### config.mk
export PLATFORM = ihp-sg13g2
export DESIGN_NAME = axi4_mem_bridge
export DESIGN_NICKNAME = d
export VERILOG_FILES = /design/src/rtl/axi4_mem_bridge.sv
export SDC_FILE = /design/constraint.sdc
export NUM_CORES = 1
export LEC_CHECK = 0
export BUFFER_PORTS_ARGS = -buffer_cell sg13g2_buf_4
export CAP_MARGIN = 15
export CORE_MARGIN = 22
export CORE_UTILIZATION = 41
export DETAILED_ROUTE_END_ITERATION = 12
export HOLD_SLACK_MARGIN = 0.05
export PLACE_DENSITY = 0.79
export SYNTH_ARGS = -nofsm -noshare
export SYNTH_HDL_FRONTEND = slang
export SYNTH_SLANG_ARGS = --single-unit
### constraint.sdc
create_clock -name clk_i -period 2.5 [get_ports clk_i]
set_input_delay 0.25 -clock clk_i [delete_from_list [all_inputs] [get_ports clk_i]]
set_output_delay 0.25 -clock clk_i [all_outputs]
set_load 0.01 [all_outputs]
### src/rtl/axi4_mem_bridge.sv
// ---------------------------------------------------------------------------
// axi4_mem_bridge
//   AXI4 slave endpoint that sits behind the N:1 AXI crossbar mux. It serves
//   one AXI transaction at a time and turns each INCR burst into a sequence
//   of single-beat requests on a simple valid/ready memory port. Reads and
//   writes contend in IDLE and are granted in strict alternation.
//
//   Optional feature macro: AXI4_MEM_BRIDGE_ERR_CHECK_EN
//     defined   : non-INCR bursts, narrow sizes and misplaced wlast mark the
//                 burst as errored. It still runs its full length, makes no
//                 memory access and returns SLVERR on every B/R response.
//     undefined : every burst is treated as full-width INCR, wlast is
//                 ignored and responses are always OKAY.
//
// Ports
//   clk_i, reset_i   clock, asynchronous active-high reset
//   s_axi4_bus_i     AXI master->slave bundle, packed MSB first:
//                    aw{id,addr,len[8],size[3],burst[2],lock,cache[4],
//                    prot[3],qos[4],region[4],valid}, wid, wdata, wstrb,
//                    wlast, wvalid, bready,
//                    ar{id,addr,len,size,burst,lock,cache,prot,qos,region,
//                    valid}, rready
//   s_axi4_bus_o     AXI slave->master bundle, packed MSB first:
//                    awready, wready, bid, bresp[2], bvalid, arready,
//                    rid, rdata, rresp[2], rlast, rvalid
//   mem_v_o/mem_w_o  memory request valid / write(1) or read(0)
//   mem_addr_o       word address (byte address with the lane bits dropped)
//   mem_data_o       write data, mem_mask_o byte-write enables
//   mem_ready_i      request accepted when mem_v_o & mem_ready_i
//   mem_v_i          read data valid (in order, >=1 cycle after the request)
//   mem_data_i       read data
//   debug_state_o    current FSM state encoding
//
// Handshakes: every channel (AXI and memory) transfers on the rising edge
// where valid and ready are both high. A valid, once raised, is held until
// that edge; valid never depends on ready, while ready may depend on valid.
// ---------------------------------------------------------------------------
module axi4_mem_bridge #(
  parameter int id_width_p   = 4,
  parameter int addr_width_p = 32,
  parameter int data_width_p = 64
) (
  input  logic clk_i,
  input  logic reset_i,
  input  logic [2*(id_width_p+addr_width_p+30)+id_width_p+data_width_p+data_width_p/8+4-1:0] s_axi4_bus_i,
  output logic [2*id_width_p+data_width_p+10-1:0] s_axi4_bus_o,
  output logic mem_v_o,
  output logic mem_w_o,
  output logic [addr_width_p-$clog2(data_width_p/8)-1:0] mem_addr_o,
  output logic [data_width_p-1:0] mem_data_o,
  output logic [data_width_p/8-1:0] mem_mask_o,
  input  logic mem_ready_i,
  input  logic mem_v_i,
  input  logic [data_width_p-1:0] mem_data_i,
  output logic [2:0] debug_state_o
);

  localparam int lg_bytes_lp   = $clog2(data_width_p/8);
  localparam int mem_addr_w_lp = addr_width_p - lg_bytes_lp;

  typedef enum logic [2:0] {
    IDLE    = 3'd0,
    WR_DATA = 3'd1,
    WR_RESP = 3'd2,
    RD_REQ  = 3'd3,
    RD_WAIT = 3'd4,
    RD_DATA = 3'd5
  } state_e;

  // master -> slave fields
  logic [id_width_p-1:0]     awid, wid, arid;
  logic [addr_width_p-1:0]   awaddr, araddr;
  logic [7:0]                awlen, arlen;
  logic [2:0]                awsize, arsize, awprot, arprot;
  logic [1:0]                awburst, arburst;
  logic                      awlock, arlock;
  logic [3:0]                awcache, arcache, awqos, arqos, awregion, arregion;
  logic                      awvalid, arvalid, wvalid, wlast, bready, rready;
  logic [data_width_p-1:0]   wdata;
  logic [data_width_p/8-1:0] wstrb;

  // slave -> master fields
  logic                      awready, wready, bvalid, arready, rvalid, rlast;
  logic [1:0]                bresp, rresp;

  assign {awid, awaddr, awlen, awsize, awburst, awlock, awcache, awprot, awqos,
          awregion, awvalid, wid, wdata, wstrb, wlast, wvalid, bready,
          arid, araddr, arlen, arsize, arburst, arlock, arcache, arprot, arqos,
          arregion, arvalid, rready} = s_axi4_bus_i;

  // Fields the bridge deliberately ignores.
  logic unused_bits;
  assign unused_bits = ^{wid, awlock, awcache, awprot, awqos, awregion,
                         arlock, arcache, arprot, arqos, arregion,
                         awaddr, araddr, awburst, arburst, awsize, arsize, wlast};

  state_e                   state;
  logic                     awready_r, arready_r;
  logic                     prio_wr_r;
  logic [id_width_p-1:0]    id_r;
  logic [mem_addr_w_lp-1:0] addr_r;
  logic [7:0]               len_r, cnt_r;
  logic [data_width_p-1:0]  rdata_r;
  logic                     err_r;
  logic                     last_beat;

  localparam logic [mem_addr_w_lp-1:0] addr_one_lp = {{(mem_addr_w_lp-1){1'b0}}, 1'b1};

  assign last_beat = (cnt_r == len_r);

`ifndef AXI4_MEM_BRIDGE_ERR_CHECK_EN
  assign err_r = 1'b0;
`endif

  always_ff @(posedge clk_i or posedge reset_i) begin
    if (reset_i) begin
      state     <= IDLE;
      awready_r <= 1'b0;
      arready_r <= 1'b0;
      prio_wr_r <= 1'b1;
      id_r      <= '0;
      addr_r    <= '0;
      len_r     <= '0;
      cnt_r     <= '0;
      rdata_r   <= '0;
`ifdef AXI4_MEM_BRIDGE_ERR_CHECK_EN
      err_r     <= 1'b0;
`endif
    end else begin
      case (state)
        IDLE: begin
          // The grant cycle raises a one-cycle ready; the address handshake
          // completes on the following edge, and only then do we move on.
          if (awready_r || arready_r) begin
            awready_r <= 1'b0;
            arready_r <= 1'b0;
            state     <= awready_r ? WR_DATA : RD_REQ;
          end else if (awvalid && (prio_wr_r || !arvalid)) begin
            awready_r <= 1'b1;
            prio_wr_r <= ~prio_wr_r;
            id_r      <= awid;
            addr_r    <= awaddr[addr_width_p-1:lg_bytes_lp];
            len_r     <= awlen;
            cnt_r     <= '0;
`ifdef AXI4_MEM_BRIDGE_ERR_CHECK_EN
            err_r     <= (awburst != 2'b01) || (awsize != 3'(lg_bytes_lp));
`endif
          end else if (arvalid) begin
            arready_r <= 1'b1;
            prio_wr_r <= ~prio_wr_r;
            id_r      <= arid;
            addr_r    <= araddr[addr_width_p-1:lg_bytes_lp];
            len_r     <= arlen;
            cnt_r     <= '0;
`ifdef AXI4_MEM_BRIDGE_ERR_CHECK_EN
            err_r     <= (arburst != 2'b01) || (arsize != 3'(lg_bytes_lp));
`endif
          end
        end
        WR_DATA: begin
          if (wvalid && wready) begin
            addr_r <= addr_r + addr_one_lp;
            cnt_r  <= cnt_r + 8'd1;
`ifdef AXI4_MEM_BRIDGE_ERR_CHECK_EN
            if (wlast != last_beat) err_r <= 1'b1;
`endif
            if (last_beat) state <= WR_RESP;
          end
        end
        WR_RESP: begin
          if (bready) state <= IDLE;
        end
        RD_REQ: begin
          if (err_r || mem_ready_i) state <= RD_WAIT;
        end
        RD_WAIT: begin
          // Errored bursts never issued a request, so there is nothing to wait for.
          if (err_r) begin
            rdata_r <= '0;
            state   <= RD_DATA;
          end else if (mem_v_i) begin
            rdata_r <= mem_data_i;
            state   <= RD_DATA;
          end
        end
        RD_DATA: begin
          if (rready) begin
            if (last_beat) begin
              state <= IDLE;
            end else begin
              cnt_r  <= cnt_r + 8'd1;
              addr_r <= addr_r + addr_one_lp;
              state  <= RD_REQ;
            end
          end
        end
        default: state <= IDLE;
      endcase
    end
  end

  // Write requests are tied combinationally to the W beat so a stalled memory
  // stalls the AXI master directly; errored bursts drain W without memory.
  assign awready = awready_r;
  assign arready = arready_r;
  assign wready  = (state == WR_DATA) && (mem_ready_i || err_r);
  assign bvalid  = (state == WR_RESP);
  assign rvalid  = (state == RD_DATA);
  assign rlast   = (state == RD_DATA) && last_beat;
  assign bresp   = err_r ? 2'b10 : 2'b00;
  assign rresp   = err_r ? 2'b10 : 2'b00;

  assign mem_v_o    = !err_r && (((state == WR_DATA) && wvalid) || (state == RD_REQ));
  assign mem_w_o    = (state == WR_DATA);
  assign mem_addr_o = addr_r;
  assign mem_data_o = wdata;
  assign mem_mask_o = wstrb;

  assign debug_state_o = state;

  assign s_axi4_bus_o = {awready, wready, id_r, bresp, bvalid, arready,
                         id_r, rdata_r, rresp, rlast, rvalid};

endmodule

Yosys cells after proc, flatten, opt, wreduce, memory -nomap -nowiden
Index checks and enable logic that the tools add are counted.
{"block": "word_totals", "ff_bits": 119, "output_inout_bits": 188}
{"block": "op_classes", "addsub": 2, "eq_ne": 17, "n_mux": 35, "n_bitwise": 2, "reduce_logical": 20}
{"cell": "29-bit two-way mux", "count": 6}
{"cell": "29-bit one-hot mux with 3 select lines", "count": 1}
{"cell": "8-bit two-way mux", "count": 8}
{"cell": "29-bit by 1-bit adder with 29-bit output (second input constant)", "count": 1}
{"cell": "8-bit one-hot mux with 3 select lines", "count": 1}
{"cell": "3-bit two-way mux", "count": 7}
{"cell": "3-bit one-hot mux with 6 select lines", "count": 1}
{"cell": "2-bit != test (second input constant)", "count": 8}
{"cell": "8-bit by 1-bit adder with 8-bit output (second input constant)", "count": 1}
{"cell": "8-bit equality test", "count": 1}
{"cell": "4-bit two-way mux", "count": 2}
{"cell": "1-bit two-way mux", "count": 7}
{"cell": "7-bit AND reduction", "count": 1}
{"cell": "3-bit by 2-bit equality test with 1-bit output (second input constant)", "count": 2}
{"cell": "3-bit equality test (second input constant)", "count": 2}
{"cell": "3-bit AND reduction", "count": 2}
{"cell": "6-bit AND reduction", "count": 1}
{"cell": "2-bit nonzero test", "count": 3}
{"cell": "1-bit logical AND", "count": 5}
{"cell": "2-bit two-way mux", "count": 2}
{"cell": "2-bit by 1-bit != test with 1-bit output (second input constant)", "count": 2}
{"cell": "2-bit AND reduction", "count": 2}
{"cell": "3-bit by 1-bit equality test with 1-bit output (second input constant)", "count": 1}
{"cell": "3-bit logical NOT", "count": 1}
{"cell": "5 further kinds", "count": 8}

Longest topological paths before layout
Gate-level depths: netlist (run 1).
{"block": "depth", "word_depth": 6, "ltp_mapped": 11, "mapped_depth_nobuf": 6}

Worst setup path before layout (run 1)
OpenSTA, ideal clock, no wires.
{"block": "synth_path", "path_kind": "reg2reg", "startpoint": "reg addr_r[1], in the netlist mem_addr_o[1]", "endpoint": "reg addr_r[28], in the netlist mem_addr_o[28]", "setup_ns": 0.127, "arrival_time_ns": 1.215, "t_required_ns": 2.373, "slack_ns": 1.159, "stages_incl_launch_ff": 8, "n_path_buf": 1, "period_less_slack_ns": 1.341, "cell_sequence": "dfrbpq_1 nand4_1 buf_4 or4_2 nor4_2 nand3_1 a21o_1 a22oi_1"}
{"block": "synth_via", "elab_chain_cells": 4}
{"element": "start, declared", "line": "101", "rtl": "logic [mem_addr_w_lp-1:0] addr_r;"}
{"element": "start signal, assigned", "line": "142", "rtl": "addr_r <= awaddr[addr_width_p-1:lg_bytes_lp];"}
{"element": "start signal, assigned", "line": "152", "rtl": "addr_r <= araddr[addr_width_p-1:lg_bytes_lp];"}
{"element": "start signal, assigned", "line": "162", "rtl": "addr_r <= addr_r + addr_one_lp;"}
{"element": "29-bit by 1-bit adder with 29-bit output (*)", "line": "162, 192"}
{"element": "29-bit two-way mux", "line": "188", "rtl": "if (last_beat) begin"}
{"element": "29-bit two-way mux", "line": "187", "rtl": "if (rready) begin"}
{"element": "29-bit one-hot mux with 3 select lines (*)", "line": "130", "rtl": "case (state)"}
Every way passes the cells marked *; elsewhere a longest branch is shown, timed or not. The select of a mux whose other input is x is not followed.
A chain may end at the register's enable or synchronous reset.

Worst setup path in the final report (run 1)
{"block": "layout_path", "startpoint": "reg state[2], in the netlist debug_state_o[2]", "endpoint": "reg rdata_r[32]"}
{"block": "layout_via", "elab_chain_cells": 2}
{"element": "start, declared", "line": "97", "rtl": "state_e state;"}
{"element": "start signal, assigned", "line": "137", "rtl": "state <= awready_r ? WR_DATA : RD_REQ;"}
{"element": "3-bit equality test", "line": "130"}
{"element": "2-bit AND reduction (no source line)"}
{"element": "end signal, assigned", "line": "182", "rtl": "rdata_r <= mem_data_i;"}
{"element": "end, declared", "line": "103", "rtl": "logic [data_width_p-1:0] rdata_r;"}
No other way between the ends.

==> summary.md, run 1 <==
| Metric | Value |
|---|---|
| Maximum count of clock buffers along a single path | `3` |
| Part of the total power dissipated in sequential elements | `between 40% and 50%` |
| Clk Latency, worst-skew pair | `around 370 ps` |
| IR Drop Worst-Case VDD | `roughly 6.6 mV` |
| Total placed cells including tap cells | `between 800 and 900` |
| Gates resized, CTS repair | `0` |
| Final #Nets | `1265` |
| Setup violations, final | `0` |
| Max-slew headroom | `85.9%` |
| Drt drc | `0` |
| Summed instance area of the synthesized netlist | `around 12000 um^2` |
| Core occupancy in the finished layout | `between 60 and 70%` |
| YS warnings | `1` |
| Overall die area | `between 40000 and 50000 um^2` |
| Critical Path End Type | `flop` |
| Tapcell Cnt | `0` |
| Synthesis-to-layout area growth | `48.6%` |
| Core ar. | `~28000 um^2` |
| Metal2 wire length | `between 15000 and 20000 um` |
| Count of input and output buffers | `266` |
| Area of combinational cells with multiple inputs | `around 4700 um^2` |
| Post-route insts no fill | `between 900 and 1000` |
| Sequential cell area | `just under 6000 um^2` |
| Setup tns final | `0 ps` |
| Portion of the post-synthesis area used by sequential elements | `between 40% and 50%` |
| Share of the synthesized area in compound gates (AO/OA/AOI/OAI) | `a little under a tenth` |
| Vias per cell | `just under 6` |
| Count of clock tree sinks | `approximately 120` |
| Violated checks | `max-fanout violations` |
| Global-route wire length before repair | `approximately 46000 um` |
| Number of synthesized register bits | `about 120` |
| Setup repair after global routing missed its margin | `no` |
| Arrival time of the worst setup path | `~2100 ps` |
| Total number of placement rows | `44` |
| Remaining Overflow, GRT | `0` |
| Starting density of the core | `41.8%` |
| Switching power total | `around 2700 uW` |
| Iteration-0 DRC count of the detailed router | `228` |
| Hold buffer count at CTS | `3` |
| Final antenna diode count | `0` |
| Type of the tightest min-delay check | `in -> reg` |
| Vias in the first global route | `approximately 5900` |
| Most frequent cells after synthesis | `sg13g2_dfrbpq_1 (119), sg13g2_mux2_1 (104), sg13g2_buf_1 (101)` |
| Num CTS Buffers | `49` |
| Worst setup SP type | `flop` |
| Leading cell types by total area after synthesis | `sg13g2_dfrbpq_1 (50%), sg13g2_mux2_1 (16%), sg13g2_buf_1 (6.2%)` |
| Amount of wire on Metal4 after detailed routing | `583 um` |
| Wire length after detailed routing | `roughly 35000 um` |
| Leakage power total | `0.854 uW` |
| Post-placement worst setup slack | `692 ps` |
| Pins over their fanout limit | `1` |
| Cell internal pwr | `about 7400 uW` |
| Path type of the worst setup path | `reg -> reg` |
| Post-Syn Instances | `around 670` |
| Worst Clk Skew | `about 8.6 ps` |
| Combinational cell fraction of total power | `between 30% and 40%` |
| Result of the run | `complete, but fails checks` |
| XOR/XNOR share of the synthesized area | `1.36%` |
| Total iterations of the first detailed-routing run | `4` |
| Count of vias placed by the detailed router | `just under 6000` |
| Maximum fanout encountered on the critical timing path | `8` |
| Shortest clock period the worst path allows after layout | `approximately 1800 ps` |
| H-Tree Depth | `5` |
| Die height | `~210 um` |
| Clock slew at reported path FFs | `30 ps` |
| FMAX | `549 MHz` |
| Average footprint of a synthesized cell | `between 15 and 20 um^2` |
| Dominant cell by count in the synthesized netlist | `sg13g2_dfrbpq_1` |
| Root Buffer | `sg13g2_buf_8` |
| Fill cell instance count of the final layout | `roughly 1300` |
| Share of cell area taken by muxes after synthesis | `between 10% and 20%` |
| Die X | `around 210 um` |
| Largest family of logic cells by synthesized area | `multiplexers` |
| Initial antenna violation count | `0` |
| Data required time of the worst path | `2740 ps` |
| Power density of the placed cells | `between 500 and 600 nW/um^2` |
| Slew Limit Fails | `0` |
| Number of hold violations in the final report | `0` |
| Setup fix buffers added after clock tree synthesis | `0` |
| All-Layer GR Usage | `under 10%` |
| Routed length per placed instance | `about 35 um` |
| Pin count of the biggest net entering global routing | `17` |
| Max-cap violations | `0` |
| Smallest hold slack | `roughly 80 ps` |
| Share of layout cells above drive strength 1 | `between 30 and 40%` |
| Fraction of the mapped netlist area in simple logic gates | `13.4%` |
| Detailed placement HPWL | `25800 um` |
| Proportion of netlist area held by the largest area contributor | `49.6%` |
| Worst setup slack after layout | `around 680 ps` |
| Clock network power share | `roughly a quarter` |
| Detail Route Antenna Nets | `0` |
| Number of primary I/O pins | `approximately 470` |
| Distinct cells, synth | `35` |
| Final Wtd Congestion | `0.605` |
| Transition time of the tightest slew-check pin | `between 300 and 400 ps` |
| Length of routed Metal3 wiring | `17000 um` |
| Cell taking the most area after synthesis | `sg13g2_dfrbpq_1` |
| Share of the clock period used by the worst path | `72.9%` |
| Switching share of total power | `around 27%` |
| TritonCTS clock tree | `built` |
| Flip-flop cell with the highest count after synthesis | `sg13g2_dfrbpq_1` |
-- layout make-up --
| cell class | instances | area share (%) |
|---|---|---|
| multi-input cells | 400 | 26.9 |
| flip-flops and latches | 119 | 33.4 |
| repair buffers | 385 | 29.9 |
| clock inverters | 9 | 0.280 |
| tie cells | 4 | 0.166 |
| inverters | 26 | 0.810 |
| clock buffers | 49 | 8.61 |
-- worst max-delay path, cell delays in order (launching register included) --
cell and delay [ps]:
sg13g2_dfrbpq_1 240, sg13g2_buf_1 170, sg13g2_nand2_1 150, sg13g2_nor3_1 320
sg13g2_buf_1 290, sg13g2_buf_1 280, sg13g2_mux2_1 240
-- kinds of logic after synthesis --
logic type	Yosys count
AO/OA/AOI/OAI	110
flip-flops	119
buffers and inverters	151
XOR/XNOR	11
other	1
multiplexers	104
AND/OR/NAND/NOR	175
-- through the flow --
step / total power (uW) / area (um^2)
global placement: 7230 / 15000
detailed placement: 7310 / 15000
finish: 10100 / 17500
CTS: 10000 / 16600
floorplan: 5840 / 11800
global route: 10600 / 17500
-- placed cells by master (no fill, tap or decap), types with 16 or more instances in the layout --
cell type	count
sg13g2_a21oi_1	30
sg13g2_buf_1	64
sg13g2_buf_16	16
sg13g2_buf_4	266
sg13g2_buf_8	33
sg13g2_dfrbpq_1	119
sg13g2_dlygate4sd3_1	54
sg13g2_inv_1	35
sg13g2_mux2_1	104
sg13g2_nand2_1	61
sg13g2_nand3_1	33
sg13g2_nor2_1	27
sg13g2_o21ai_1	51
-- registers in the layout, summed over array words and instances, names as in the netlist --
name,count
len_r,8
arready,1
debug_state_o,3
rdata_r,64
awready,1
id_r,4
cnt_r,8
mem_addr_o,29
prio_wr_r,1
-- per-layer routing --
layer   GRT usage [%]  part of all wire [%]  vias up
Metal5              0                 0.014        -
Metal2           20.8                    49     2736
Metal4          0.403                   1.7        2
Metal3           16.1                    49      117
Metal1              -                     -     2965
-- path summary, 6_finish.rpt --
check	endpoint	slack, ps	start	depth (start not counted)
setup / recovery	rdata_r[32]	680	debug_state_o[2]	6
hold / removal	rdata_r[52]	80	mem_data_i[52]	2
setup reg to reg	rdata_r[32]	680	debug_state_o[2]	6
hold reg to reg	prio_wr_r	280	prio_wr_r	1
max in group asynchronous	rdata_r[2]	1540	reset_i	5
min in group asynchronous	rdata_r[40]	180	reset_i	2
-- power by group through the flow --
stage          sequential, uW  clock [uW]  combinational, uW
2_1_floorplan            4270           0               1570
3_3_place_gp             4220           0               3010
3_5_place_dp             4250           0               3060
4_1_cts                  4250        2690               3100
5_1_grt                  4340        2800               3410
6_report                 4260        2680               3160
Power figures use the tool's default switching activity.
==> run 2, diff against run 1 <==
- clock period: 2.5 -> 1.5 ns (I/O delays scaled with it)
==> run 2 against run 1 <==
  * The flow still finishes with violations (max-fanout violations)
  * Clock power grew 66%
  * Sequential power grew 66%
  * Wire length grew 0.85%
  * Die area is the same
  * Register-to-register slack lost 570 ps
  * Clock-buffer cell count is the same
  * Critical path type is now reg -> out
  * Largest cell class unchanged
==> summary.md, run 2 (synthesis gave the netlist of run 1 again) <==
| Metric | Value |
|---|---|
| Detail Route Antenna Nets | `0` |
| Result of the run | `complete, but fails checks` |
| Starting density of the core | `41.8%` |
| Power density of the placed cells | `947 nW/um^2` |
| TritonCTS clock tree | `built` |
| Num CTS Buffers | `49` |
| FMAX | `about 700 MHz` |
| Path type of the worst setup path | `reg -> out` |
| Count of vias placed by the detailed router | `about 6000` |
| Tapcell Cnt | `0` |
| Leakage power total | `0.836 uW` |
| Final Wtd Congestion | `around 0.60` |
| Clk Latency, worst-skew pair | `between 300 and 400 ps` |
| Drt drc | `0` |
| Iteration-0 DRC count of the detailed router | `~260` |
| Slew Limit Fails | `0` |
| Number of hold violations in the final report | `0` |
| CP Launch Point | `cnt_r[3]` |
| Peak per-stage delay on the critical path | `roughly 200 ps` |
| Share of layout cells above drive strength 1 | `33.6%` |
| RR Startpoint | `debug_state_o[0]` |
| Final #Nets | `between 1000 and 1500` |
| Register bank with the most flops | `rdata_r` |
| Core ar. | `around 28000 um^2` |
| H-Tree Depth | `5` |
| Type of the tightest min-delay check | `in -> reg` |
| Global-route wire length before repair | `roughly 50000 um` |
| Number of flip-flops in the largest register | `between 60 and 70` |
| Initial antenna violation count | `0` |
| Critical path, cell by cell | `xor2_1 > nor4_2 > buf_2 > nand2_2 > nor2b_1 > buf_4` |
| Vias in the first global route | `~6300` |
| Count of input and output buffers | `between 200 and 300` |
| Pins over their fanout limit | `1` |
| Root Buffer | `sg13g2_buf_8` |
| Routed length per placed instance | `34.1 um` |
| Most common cell after layout, fill and taps aside | `sg13g2_buf_4` |
| Arrival time of the worst setup path | `about 1300 ps` |
| Worst Hold Endpoint | `debug_state_o[0]` |
| Reg2reg path depth | `8` |
| Violated checks | `max-fanout violations` |
| Maximum count of clock buffers along a single path | `3` |
| Overall die area | `roughly 46000 um^2` |
| Wire length after detailed routing | `between 30000 and 40000 um` |
| Setup fix buffers added after clock tree synthesis | `0` |
| Worst flop-to-flop path endpoint | `cnt_r[4]` |
| IR Drop Worst-Case VDD | `32.5 mV` |
| Final Power | `~17000 uW` |
| Worst setup SP type | `flop` |
| Max-slew headroom | `approximately 89%` |
| Share of the clock period used by the worst path | `95.0%` |
| Data required time of the worst path | `around 1400 ps` |
| Transition time of the tightest slew-check pin | `approximately 270 ps` |
| Shortest clock period the worst path allows after layout | `roughly 1400 ps` |
| Count of clock tree sinks | `about 120` |
| Most used cells in the layout excluding fill and tap cells | `sg13g2_buf_4 (267), sg13g2_dfrbpq_1 (119), sg13g2_mux2_1 (104)` |
| Buffering stage count on the worst path with inverters included | `2` |
| Maximum fanout encountered on the critical timing path | `4` |
| Setup slack on the worst flop-to-flop path | `110 ps` |
| Worst Clk Skew | `5.76 ps` |
| Synthesis-to-layout area growth | `52.3%` |
| Setup violations, final | `0` |
| Remaining Overflow, GRT | `0` |
| All-Layer GR Usage | `between 9 and 10%` |
| Setup repair after global routing missed its margin | `no` |
| Setup tns final | `0 ps` |
| Max-cap violations | `0` |
| Total number of placement rows | `44` |
| Die X | `about 210 um` |
| Worst path top cell family by delay | `simple AND/OR/NAND/NOR gates` |
| Die height | `213 um` |
| Slowest library cell on the worst path | `sg13g2_dfrbpq_1` |
| Critical Path End Type | `output pin` |
| Clock slew at reported path FFs | `approximately 20 ps` |
| Smallest hold slack | `~64 ps` |
| Number of primary I/O pins | `between 400 and 500` |
| Vias per cell | `slightly below 6` |
| Number of stages on the worst hold path | `4` |
| Pin count of the biggest net entering global routing | `17` |
| HP Start | `s_axi4_bus_i[0]` |
| Final antenna diode count | `0` |
| Detailed placement HPWL | `between 20000 and 30000 um` |
| Total iterations of the first detailed-routing run | `4` |
[run 2: timing repair]
action                                 4_1_cts  5_1_grt
setup endpoints to repair                    1        4
resized for setup                            1        5
pin swaps                                    0        0
endpoints found under the hold margin       68        0
hold buffers                                68        0
[run 2: power breakdown]
part	total (uW)	internal, uW	switching (uW)
clock	4450	3170	1280
combinational	5430	2930	2500
sequential	7070	6310	763
total	17000	12400	4550
[run 2: how the worst max path moves through the flow]
stage / to / slack [ps] / cells after the start
floorplan: arready / 100 / 1
global placement: cnt_r[6] / 130 / 7
detailed placement: len_r[1] / 100 / 5
CTS: s_axi4_bus_o[1] / 10 / 6
global route: s_axi4_bus_o[1] / 0.8 / 5
finish: s_axi4_bus_o[1] / 70 / 6
[run 2: cell type report]
type	count	area [um^2]
clock buffer	49	1500
inverter	26	143
multi-input combinational	400	4730
clock inverter	9	49.0
tie	4	29.0
sequential	119	5830
fill	1275	10200
timing repair buffer	418	5630
[run 2: worst register-to-register path: cells and delay by family, from the launching register on]
kind	cells	stage delay, ps
AOI/OAI and AO/OA	1	100
buffers and inverters	3	420
DFF	1	200
and+or+nand+nor	4	530
[run 2: metal layers]
metal | GRT usage, % | vias up | part of all wire [%] | routed length (um)
Metal1 | - | 3026 | - | -
Metal2 | 23.5 | 2754 | 50 | 17600
Metal3 | 16.6 | 128 | 48 | 16700
Metal4 | 0.187 | 2 | 1.9 | 652
Metal5 | 0 | - | 0.0029 | 1
[run 2: stage by stage]
step,instance area [um^2],std cells,utilization [%],worst slack (ps)
final,17900,1025,63.7,74.3
after CTS,17900,1025,63.7,9.74
after global routing,17900,1025,63.7,0.793
after detailed placement,15200,899,54.2,105
after global placement,15200,899,54.2,129
after floorplan,11800,674,-,98.6
==> run 3, diff against run 2 <==
- GPL_TIMING_DRIVEN: default -> 0
==> run 3 against run 2 <==
  * The run still ends with max-fanout violations unresolved
  * Total power is 9.4% higher
  * Register-to-register slack worse by 50 ps
  * Clock power hardly changed
  * Sequential power hardly changed
  * Critical path type unchanged
  * Hold slack better by 7.8 ps
  * Combinational power is 29% higher
  * Global-route usage is 2.5 points higher
  * Critical endpoint is now s_axi4_bus_o[80]
  * Sequential share of layout area is 4.1 points lower
  * Largest power group unchanged
  * Non-clock buffer count is 198 higher
  * Sequential cell count stayed put
  * Worst setup slack worse by 21 ps
==> summary.md, run 3 (synthesis gave the netlist of run 1 again) <==
| Metric | Value |
|---|---|
| Result of the run | `complete, but fails checks` |
| Violated checks | `max-fanout violations` |
| Overall die area | `between 40000 and 50000 um^2` |
| FMAX | `between 600 and 700 MHz` |
| Fill cell instance count of the final layout | `1162` |
| Area of combinational cells with multiple inputs | `roughly 4800 um^2` |
| Die X | `about 210 um` |
| Cell with the most instances on the worst path | `sg13g2_buf_8` |
| Critical path, cell by cell | `buf_8 > buf_1 > nand2b_2 > buf_8 > buf_16 > buf_16 > nor2_2 > and2_1 > buf_8` |
| Worst Clk Skew | `roughly 4.1 ps` |
| Detail Route Antenna Nets | `0` |
| Core ar. | `~28000 um^2` |
| Drt drc | `0` |
| Share of layout cells above drive strength 1 | `between 30% and 40%` |
| Pins over their fanout limit | `1` |
| Max-slew headroom | `89.1%` |
| Share of the clock period used by the worst path | `96.5%` |
| IR Drop Worst-Case VDD | `18.1 mV` |
| Type of the tightest min-delay check | `in -> reg` |
| Synthesis-to-layout area growth | `74.7%` |
| Final #Nets | `roughly 1500` |
| Most used cells in the layout excluding fill and tap cells | `sg13g2_buf_4 (349), sg13g2_buf_1 (151), sg13g2_dfrbpq_1 (115)` |
| Initial antenna violation count | `0` |
| Count of vias placed by the detailed router | `6817` |
| Shortest clock period the worst path allows after layout | `approximately 1400 ps` |
| Detailed placement HPWL | `33100 um` |
| Transition time of the tightest slew-check pin | `about 270 ps` |
| Slowest library cell on the worst path | `sg13g2_dfrbpq_2` |
| Routed length per placed instance | `35.5 um` |
| Most common cell after layout, fill and taps aside | `sg13g2_buf_4` |
| Post-route insts no fill | `1223` |
| Vias in the first global route | `7300` |
| Setup violations, final | `0` |
| Vias per cell | `between 5 and 6` |
| Global-route wire length before repair | `61300 um` |
| Path type of the worst setup path | `reg -> out` |
| Post-placement cell area | `17100 um^2` |
| Max-cap violations | `0` |
| Power density of the placed cells | `approximately 900 nW/um^2` |
| Num CTS Buffers | `49` |
| Total placed cells including tap cells | `1065` |
| All-Layer GR Usage | `about an eighth` |
| Wire length after detailed routing | `approximately 43000 um` |
| Clock slew at reported path FFs | `20 ps` |
| Count of clock tree sinks | `119` |
| Number of flip-flops in the largest register | `64` |
| Register bank with the most flops | `rdata_r` |
| Worst setup SP type | `flop` |
| Maximum count of clock buffers along a single path | `3` |
| Remaining Overflow, GRT | `0` |
| Tapcell Cnt | `0` |
| Starting density of the core | `41.8%` |
| Slew Limit Fails | `0` |
| Critical Path End Type | `output pin` |
| Setup repair after global routing missed its margin | `yes` |
| Clk Latency, worst-skew pair | `370 ps` |
| Area of all placed cells without fillers | `~21000 um^2` |
| Pin count of the biggest net entering global routing | `17` |
| Total number of placement rows | `44` |
| H-Tree Depth | `5` |
| Total iterations of the first detailed-routing run | `6` |
| Data required time of the worst path | `around 1400 ps` |
| Sequential cell area | `roughly 6000 um^2` |
| Arrival time of the worst setup path | `1300 ps` |
| Final antenna diode count | `0` |
| Final Wtd Congestion | `0.697` |
| Setup slack on the worst flop-to-flop path | `60 ps` |
| Leakage power total | `0.715 uW` |
| TritonCTS clock tree | `built` |
| Iteration-0 DRC count of the detailed router | `roughly 350` |
| Die height | `213 um` |
| Number of primary I/O pins | `~470` |
| Maximum fanout encountered on the critical timing path | `4` |
| Peak per-stage delay on the critical path | `200 ps` |
| Root Buffer | `sg13g2_buf_8` |
| Number of hold violations in the final report | `0` |
| Count of input and output buffers | `338` |
-- run 3: changes by cell type in the layout (fill, tap and decap cells not counted), moves of 4 or more --
cell and delta:
sg13g2_buf_16 +9, sg13g2_buf_4 +82, sg13g2_dfrbpq_1 -4, sg13g2_buf_2 +14, sg13g2_dfrbpq_2 +4, sg13g2_buf_8 +10, sg13g2_buf_1 +82
-- run 3: path summary, 6_finish.rpt --
kind / start / end / depth (start not counted)
hold / removal: s_axi4_bus_i[208] / id_r[0] / 3
max in group asynchronous: reset_i / len_r[5] / 6
min in group asynchronous: reset_i / rdata_r[56] / 4
setup / recovery: debug_state_o[0] / s_axi4_bus_o[80] / 9
hold reg to reg: prio_wr_r / prio_wr_r / 1
setup reg to reg: mem_addr_o[3] / mem_addr_o[24] / 8
-- run 3: stage by stage --
step	power [uW]	hold WS [ps]	setup TNS [ps]	worst slack [ps]	util (%)
after floorplan	9710	256	0	98.6	-
after global placement	12600	273	-46480	-432	59.4
after detailed placement	12900	287	-37550	-789	60.8
after CTS	18400	59.4	-137	-28.7	72.7
after global routing	19300	58.9	-46.1	-26.7	73.1
final	18600	71.4	0	52.9	73.1
-- run 3: what timing repair did --
item | CTS | global route
hold endpoints to repair | 68 | 0
setup buffers | 33 | 13
hold buffers | 69 | 0
resized for setup | 74 | 34
pin swaps | 6 | 17
endpoints found under the setup margin | 102 | 95
-- run 3: worst max-delay path: cells and delay by family, from the launching register on --
family / cells / cell delay [ps]
buffers and inverters: 6 / 470
and+or+nand+nor: 3 / 270
DFF: 1 / 200
-- run 3: final cells by class --
type	instances	area share [%]
multi-input cells	400	23.3
repair buffers	498	34.5
clock buffers	49	7.32
clock inverters	9	0.239
flip-flops and latches	119	28.4
plain buffers	118	5.48
inverters	26	0.698
tie cells	4	0.141
-- run 3: where the power goes --
group | switching [uW] | internal [uW]
sequential | 766 | 6320
combinational | 3030 | 3970
clock | 1290 | 3170
total | 5090 | 13500
-- run 3: metal layers --
layer	wire, um	GRT usage (%)	up-vias	share of wire [%]
Metal1	-	-	3428	-
Metal2	21800	29.6	3258	50
Metal3	20500	20.8	131	47
Metal4	1120	0.206	0	2.6
Metal5	0	0	-	0
